--- config.mk ---
export PLATFORM = asap7
export DESIGN_NAME = key_debounce_flat
export DESIGN_NICKNAME = d
export VERILOG_FILES = /design/src/rtl/key_debounce_if.sv /design/src/rtl/key_debounce.sv /design/src/flat_wrapper.sv
export SDC_FILE = /design/constraint.sdc
export NUM_CORES = 1
export LEC_CHECK = 0
export ABC_CLOCK_PERIOD_IN_PS = 490
export BUFFER_PORTS_ARGS = -buffer_cell BUFx3_ASAP7_75t_R
export CORE_UTILIZATION = 60
export CORNER = TC
export DETAILED_ROUTE_END_ITERATION = 8
export GPL_TIMING_DRIVEN = 0
export PLACE_DENSITY = 0.9
export SYNTH_ARGS = -nofsm -noshare
export SYNTH_HDL_FRONTEND = slang
export SYNTH_SLANG_ARGS = --single-unit
export TNS_END_PERCENT = 50
--- constraint.sdc ---
# times in ps, capacitances in fF
create_clock -name clk -period 490 [get_ports clk]
set_input_delay 73.5 -clock clk [delete_from_list [all_inputs] [get_ports clk]]
set_output_delay 73.5 -clock clk [all_outputs]
set_load 5 [all_outputs]
--- src/rtl/key_debounce_if.sv ---
// Key bus: raw active-low buttons in, debounced level and one-clock event pulses out.
interface key_debounce_if #(
    parameter int N_KEYS = 2
);
    logic [N_KEYS-1:0] key_n;
    logic [N_KEYS-1:0] level;
    logic [N_KEYS-1:0] press;
    logic [N_KEYS-1:0] key_release;

    modport master (
        output key_n,
        input  level,
        input  press,
        input  key_release
    );

    modport slave (
        input  key_n,
        output level,
        output press,
        output key_release
    );
endinterface

--- src/rtl/key_debounce.sv ---
// Per-key synchroniser, stability-counter debouncer and optional hold-to-repeat,
// producing a debounced level plus one-clock press/release pulses.
module key_debounce #(
    parameter int N_KEYS        = 2,
    parameter int STABLE_CYCLES = 50000,
    parameter int REPEAT_DELAY  = 0,
    parameter int REPEAT_PERIOD = 10000000
) (
    input  logic          clk,
    input  logic          key0_rst,
    key_debounce_if.slave kb
);

    localparam int CW      = (STABLE_CYCLES < 2) ? 1 : $clog2(STABLE_CYCLES + 1);
    localparam int RPT_MAX = (REPEAT_DELAY > REPEAT_PERIOD) ? REPEAT_DELAY : REPEAT_PERIOD;
    localparam int RW      = (RPT_MAX < 2) ? 1 : $clog2(RPT_MAX + 1);
    localparam bit RPT_EN  = (REPEAT_DELAY != 0);

    localparam logic [CW-1:0] STABLE_C     = CW'(STABLE_CYCLES);
    localparam logic [CW-1:0] CNT_ZERO     = CW'(0);
    localparam logic [CW-1:0] CNT_ONE      = CW'(1);
    localparam logic [RW-1:0] RPT_DELAY_C  = RW'(REPEAT_DELAY);
    localparam logic [RW-1:0] RPT_PERIOD_C = RW'(REPEAT_PERIOD);
    localparam logic [RW-1:0] RPT_ZERO     = RW'(0);
    localparam logic [RW-1:0] RPT_ONE      = RW'(1);

    typedef enum logic [1:0] {
        ST_RELEASED  = 2'd0,
        ST_PRESSING  = 2'd1,
        ST_PRESSED   = 2'd2,
        ST_RELEASING = 2'd3
    } state_e;

    logic [N_KEYS-1:0] level_s;
    logic [N_KEYS-1:0] press_s;
    logic [N_KEYS-1:0] release_s;

    assign kb.level       = level_s;
    assign kb.press       = press_s;
    assign kb.key_release = release_s;

    for (genvar i = 0; i < N_KEYS; i++) begin : g_ch
        logic          sync1_q;
        logic          sync2_q;
        logic          key_low_s;
        state_e        state_q;
        state_e        state_d;
        logic [CW-1:0] cnt_q;
        logic [CW-1:0] cnt_d;
        logic [CW-1:0] cnt_inc_s;
        logic [RW-1:0] rpt_q;
        logic [RW-1:0] rpt_d;
        logic [RW-1:0] rpt_inc_s;
        logic          rpt_first_q;
        logic          rpt_first_d;
        logic          rpt_hit_s;
        logic          rpt_run_s;
        logic          start_rpt_s;
        logic          level_q;
        logic          level_d;
        logic          press_q;
        logic          press_d;
        logic          release_q;
        logic          release_d;

        // Two-flop synchroniser; idle value is "released" so reset never looks like a press
        always_ff @(posedge clk or negedge key0_rst) begin
            if (!key0_rst) begin
                sync1_q <= 1'b1;
                sync2_q <= 1'b1;
            end else begin
                sync1_q <= kb.key_n[i];
                sync2_q <= sync1_q;
            end
        end

        assign key_low_s = ~sync2_q;
        assign cnt_inc_s = cnt_q + CNT_ONE;
        assign rpt_inc_s = rpt_q + RPT_ONE;
        assign rpt_run_s = (state_q == ST_PRESSED) || (state_q == ST_RELEASING);
        // The first repeat waits REPEAT_DELAY, later ones REPEAT_PERIOD
        assign rpt_hit_s = rpt_first_q ? (rpt_inc_s == RPT_DELAY_C) : (rpt_inc_s == RPT_PERIOD_C);

        // Debounce FSM, stability counter and repeat timer next-state logic
        always_comb begin
            state_d     = state_q;
            cnt_d       = cnt_q;
            rpt_d       = rpt_q;
            rpt_first_d = rpt_first_q;
            level_d     = level_q;
            press_d     = 1'b0;
            release_d   = 1'b0;
            start_rpt_s = 1'b0;

            // The counter includes the sample that left the stable state, so
            // the level flips on exactly the STABLE_CYCLES-th differing sample.
            case (state_q)
                ST_RELEASED: begin
                    cnt_d = CNT_ZERO;
                    if (key_low_s) begin
                        if (CNT_ONE == STABLE_C) begin
                            state_d     = ST_PRESSED;
                            level_d     = 1'b1;
                            press_d     = 1'b1;
                            start_rpt_s = 1'b1;
                        end else begin
                            state_d = ST_PRESSING;
                            cnt_d   = CNT_ONE;
                        end
                    end else begin
                        state_d = ST_RELEASED;
                    end
                end
                ST_PRESSING: begin
                    if (!key_low_s) begin
                        state_d = ST_RELEASED;
                        cnt_d   = CNT_ZERO;
                    end else if (cnt_inc_s == STABLE_C) begin
                        state_d     = ST_PRESSED;
                        cnt_d       = CNT_ZERO;
                        level_d     = 1'b1;
                        press_d     = 1'b1;
                        start_rpt_s = 1'b1;
                    end else begin
                        cnt_d = cnt_inc_s;
                    end
                end
                ST_PRESSED: begin
                    cnt_d = CNT_ZERO;
                    if (!key_low_s) begin
                        if (CNT_ONE == STABLE_C) begin
                            state_d   = ST_RELEASED;
                            level_d   = 1'b0;
                            release_d = 1'b1;
                        end else begin
                            state_d = ST_RELEASING;
                            cnt_d   = CNT_ONE;
                        end
                    end else begin
                        state_d = ST_PRESSED;
                    end
                end
                ST_RELEASING: begin
                    if (key_low_s) begin
                        state_d = ST_PRESSED;
                        cnt_d   = CNT_ZERO;
                    end else if (cnt_inc_s == STABLE_C) begin
                        state_d   = ST_RELEASED;
                        cnt_d     = CNT_ZERO;
                        level_d   = 1'b0;
                        release_d = 1'b1;
                    end else begin
                        cnt_d = cnt_inc_s;
                    end
                end
                default: begin
                    state_d = ST_RELEASED;
                    cnt_d   = CNT_ZERO;
                    level_d = 1'b0;
                end
            endcase

            // Release wins over a coincident repeat and clears the repeat timer
            if (start_rpt_s) begin
                rpt_d       = RPT_ZERO;
                rpt_first_d = 1'b1;
            end else if (release_d) begin
                rpt_d       = RPT_ZERO;
                rpt_first_d = 1'b0;
            end else if (RPT_EN && rpt_run_s) begin
                if (rpt_hit_s) begin
                    press_d     = 1'b1;
                    rpt_d       = RPT_ZERO;
                    rpt_first_d = 1'b0;
                end else begin
                    rpt_d = rpt_inc_s;
                end
            end else begin
                rpt_d = rpt_q;
            end
        end

        // Channel state and registered outputs
        always_ff @(posedge clk or negedge key0_rst) begin
            if (!key0_rst) begin
                state_q     <= ST_RELEASED;
                cnt_q       <= CNT_ZERO;
                rpt_q       <= RPT_ZERO;
                rpt_first_q <= 1'b0;
                level_q     <= 1'b0;
                press_q     <= 1'b0;
                release_q   <= 1'b0;
            end else begin
                state_q     <= state_d;
                cnt_q       <= cnt_d;
                rpt_q       <= rpt_d;
                rpt_first_q <= rpt_first_d;
                level_q     <= level_d;
                press_q     <= press_d;
                release_q   <= release_d;
            end
        end

        assign level_s[i]   = level_q;
        assign press_s[i]   = press_q;
        assign release_s[i] = release_q;
    end

endmodule

--- src/flat_wrapper.sv ---
// flat-port wrapper written by rule: the top's interface ports become plain ports
module key_debounce_flat 
#(
    parameter int N_KEYS        = 2,
    parameter int STABLE_CYCLES = 50000,
    parameter int REPEAT_DELAY  = 0,
    parameter int REPEAT_PERIOD = 10000000
)
  (clk, key0_rst, kb_key_n, kb_level, kb_press, kb_key_release);
  key_debounce_if #(.N_KEYS(N_KEYS)) kb_i ();
  input  logic clk;
  input  logic key0_rst;
  input wire logic [$bits(kb_i.key_n)-1:0] kb_key_n;
  output wire logic [$bits(kb_i.level)-1:0] kb_level;
  output wire logic [$bits(kb_i.press)-1:0] kb_press;
  output wire logic [$bits(kb_i.key_release)-1:0] kb_key_release;
  assign kb_i.key_n = kb_key_n;
  assign kb_level = kb_i.level;
  assign kb_press = kb_i.press;
  assign kb_key_release = kb_i.key_release;
  key_debounce #(.N_KEYS(N_KEYS), .STABLE_CYCLES(STABLE_CYCLES), .REPEAT_DELAY(REPEAT_DELAY), .REPEAT_PERIOD(REPEAT_PERIOD)) u_core (.clk(clk), .key0_rst(key0_rst), .kb(kb_i));
endmodule
==> flow_summary.json <==
{
  "status": "finished clean",
  "ctsHtreeMaxLevel": 2,
  "die_w_um": 9.48,
  "drt_pre_antenna_iters": 2,
  "startpoint_type": "flip-flop",
  "post-dp-hpwl_um": 345,
  "maxClockFrequency_mhz": 2500,
  "initial_utilization_pct": 61.8,
  "clock_sinks": 46,
  "postCtsSetupRepairBufs": 0,
  "first_global_vias": 1942,
  "cp_data_arrival_time_ps": 452,
  "gp_routability_congestion": 0.550,
  "regArea_um2": 17.4,
  "cts_hold_buf": 0,
  "timing.final.setup_violations": 0,
  "r2r_start": "u_core.g_ch[1].cnt_q[4]",
  "die_area_um2": 89.9,
  "worstSkewPairLatency_ps": 56,
  "post_cts_resized": 0,
  "number_of_buffers_created_by_cts": 5,
  "ant_nets": 0,
  "power_density_nw_per_um2": 3590,
  "number_of_distinct_library_cell_variants_in_the_gate_level_netlist_after_synthesis": 29,
  "multi_input_comb_area_um2": 14.4,
  "final_hold_viol_count": 0,
  "final_core_util_pct": 71.3,
  "maximum_fanout_along_the_worst_path": 7,
  "crit_path_end_kind": "flip-flop",
  "floorplan.die.height_um": 9.48,
  "timing.hold.worst_path_depth": 1,
  "cap_viol_max_count": 0,
  "maxSlewHeadroom_pct": 52.1,
  "gate_count_post_synth": 211,
  "core_rows": 27,
  "hold_start": "kb_key_n[1]",
  "detail_route.wirelength_um": 469,
  "layout_min_cycle_time_ps": 400,
  "post_drt_via_cell_ratio": 6.28,
  "timing.reg2reg.setup_slack_ps": 90,
  "finish.net_count": 276,
  "final-max-slew-violation-count": 0,
  "n_fill_cell": 273,
  "hold_end": "u_core.g_ch[1].sync1_q",
  "grt_start_max_net_pins": 47,
  "route.vias.total": 2053,
  "core_area_um2": 54.3,
  "finish.cell_count_without_fillers": 327,
  "route.detailed.drc": 0,
  "io-pin-count": 10,
  "cts_clk_pin_slew_worst_paths_ps": 42,
  "maximum_clock_path_buffer_count": 2,
  "grt_pass1_wl_um": 825,
  "synth_area_um2": 33.6,
  "post_synth.cell_area_avg_um2": 0.159,
  "worstMarginPinSlew_ps": 153,
  "postSynthRegisterBits": 46,
  "area_growth_pct": 15.3,
  "cells_after_dpl": 319,
  "critical_path_class": "flip-flop to flip-flop",
  "place.port_buffers": 9,
  "worst_hold_path_type": "primary input to flip-flop",
  "synth.top_cells.by_area": "DFFASRHQNx1 52%, AND3x1 5.5%, NAND2x1 4.7%",
  "grt_util_all_layers_pct": 7.09,
  "yosys_warnings": 1,
  "drtIter0Drc": 32,
  "worst-endpoint-required_ps": 542,
  "tritoncts_clock_tree": "built",
  "overflow": 0,
  "setup-tns-final_ps": 0,
  "post_synth_top_area_share_pct": 51.9,
  "root_buffer": "BUFx2",
  "irDropWorstVdd_mv": 1.05,
  "r2r-end": "u_core.g_ch[1].level_q",
  "drive_gt1_share_pct": 26.4,
  "num_antenna_cells": 0,
  "fin_skew_ps": 6.76,
  "finalCritPeriodShare_pct": 81.6,
  "post-synth-top-area-cell": "DFFASRHQNx1",
  "reg2regPathDepth": 7,
  "unrepaired_setup_endpoints_after_global_routing": "no",
  "synth_sequential_area_ratio_pct": 51.9,
  "origin_of_the_worst_setup_path": "u_core.g_ch[1].cnt_q[4]",
  "routedWlPerCell_um": 1.43,
  "power.static_leakage_uw": 0.0263
}
==> worst max-delay path: stages (launching register included) <==
cell and delay [ps]:
DFFASRHQNx1 86, OR3x4 62, OR4x1 42, BUFx6f 23, XOR2x1 26, OR5x1 60, OR5x1 55, OA211x2 38
==> synthesized netlist by cell type <==
| master | number |
|---|---|
| OR2x2 | 8 |
| XOR2x1 | 1 |
| AOI21x1 | 2 |
| OA211x2 | 3 |
| NAND3x1 | 1 |
| OR3x1 | 12 |
| AND3x1 | 21 |
| XNOR2x2 | 3 |
| DFFASRHQNx1 | 46 |
| TIEHIx1 | 1 |
| OR4x2 | 2 |
| BUFx6f | 3 |
| OAI21x1 | 6 |
| BUFx2 | 7 |
| INVx1 | 16 |
| AOI211x1 | 1 |
| NOR3x1 | 4 |
| XOR2x2 | 6 |
| OR2x4 | 2 |
| OA31x2 | 1 |
| AO21x1 | 3 |
| OR5x1 | 4 |
| OR4x1 | 13 |
| OR3x4 | 1 |
| AO211x2 | 1 |
| OA21x2 | 8 |
| NAND2x1 | 18 |
| NOR2x1 | 7 |
| AND2x2 | 10 |
==> metal layers <==
layer	wire length [µm]	GRT usage, %	up-vias
M1	-	-	791
M2	162	14.8	1149
M3	260	15.8	103
M4	37	2.16	10
M5	7	1.54	0
M6	0	0	0
M7	0	0	-
==> power breakdown <==
part | total (µW) | switching (µW) | leakage (µW) | internal (µW)
clock | 61.3 | 33.5 | 0.000955 | 27.7
combinational | 10.4 | 7.19 | 0.0186 | 3.21
sequential | 67.2 | 1.83 | 0.00676 | 65.4
total | 139 | 42.6 | 0.0263 | 96.3
==> cell families after synthesis <==
group / after synthesis / share of synthesized area [%]
AND/OR/NAND/NOR: 103 / 29.3
flip-flops: 46 / 51.9
buffers and inverters: 26 / 4.91
AO/OA/AOI/OAI: 25 / 8.90
XOR/XNOR: 10 / 4.82
other: 1 / 0.130
==> per-stage QoR <==
step / instance area (µm²) / hold slack, ps / worst slack [ps] / total power, µW
finish: 38.7 / 11.4 / 90.0 / 139
global route: 38.7 / 6.45 / 83.6 / 143
CTS: 38.7 / 9.63 / 92.6 / 140
detailed placement: 37.9 / 48.0 / 98.6 / 80.1
global placement: 37.9 / 47.0 / 99.5 / 79.9
floorplan: 35.5 / 46.6 / 114 / 76.7
==> layout make-up <==
type | instances | share of cell area [%]
inverter | 16 | 1.81
multi-input combinational | 138 | 37.3
sequential | 46 | 45.0
buffer | 10 | 2.45
tap | 54 | 4.07
tie | 46 | 5.20
clock buffer | 8 | 2.11
timing repair buffer | 9 | 2.03
==> worst max path at each step <==
| stage | endpoint | slack (ps) | cells after the start |
|---|---|---|---|
| global route | u_core.g_ch[1].cnt_q[13] | 84 | 9 |
| global placement | u_core.g_ch[1].level_q | 100 | 8 |
| CTS | u_core.g_ch[1].level_q | 93 | 7 |
| detailed placement | u_core.g_ch[1].level_q | 99 | 8 |
| finish | u_core.g_ch[1].level_q | 90 | 7 |
| floorplan | u_core.g_ch[1].level_q | 114 | 8 |
==> cell usage in the layout, fill, tap and decap left out, drive strengths merged <==
cell type | synthesis | final
AOI211 | 1 | 1
DFFASRHQN | 46 | 46
OAI21 | 6 | 6
OA21 | 8 | 8
AO21 | 3 | 3
NOR2 | 7 | 7
BUF | 10 | 27
OR4 | 15 | 15
NAND3 | 1 | 1
AND3 | 21 | 21
OR3 | 13 | 13
NAND2 | 18 | 18
OR2 | 10 | 10
AOI21 | 2 | 2
AND2 | 10 | 10
XOR2 | 7 | 7
OR5 | 4 | 4
OA31 | 1 | 1
TIEHI | 1 | 46
OA211 | 3 | 3
NOR3 | 4 | 4
AO211 | 1 | 1
INV | 16 | 16
XNOR2 | 3 | 3
==> registers in the layout (all words and copies together), names as in the netlist <==
| signal | flops |
|---|---|
| u_core.g_ch.sync1_q | 2 |
| u_core.g_ch.level_q | 2 |
| u_core.g_ch.sync2_q | 2 |
| u_core.g_ch.release_q | 2 |
| u_core.g_ch.state_q | 4 |
| u_core.g_ch.press_q | 2 |
| u_core.g_ch.cnt_q | 32 |
Power figures use the tool's default switching activity.
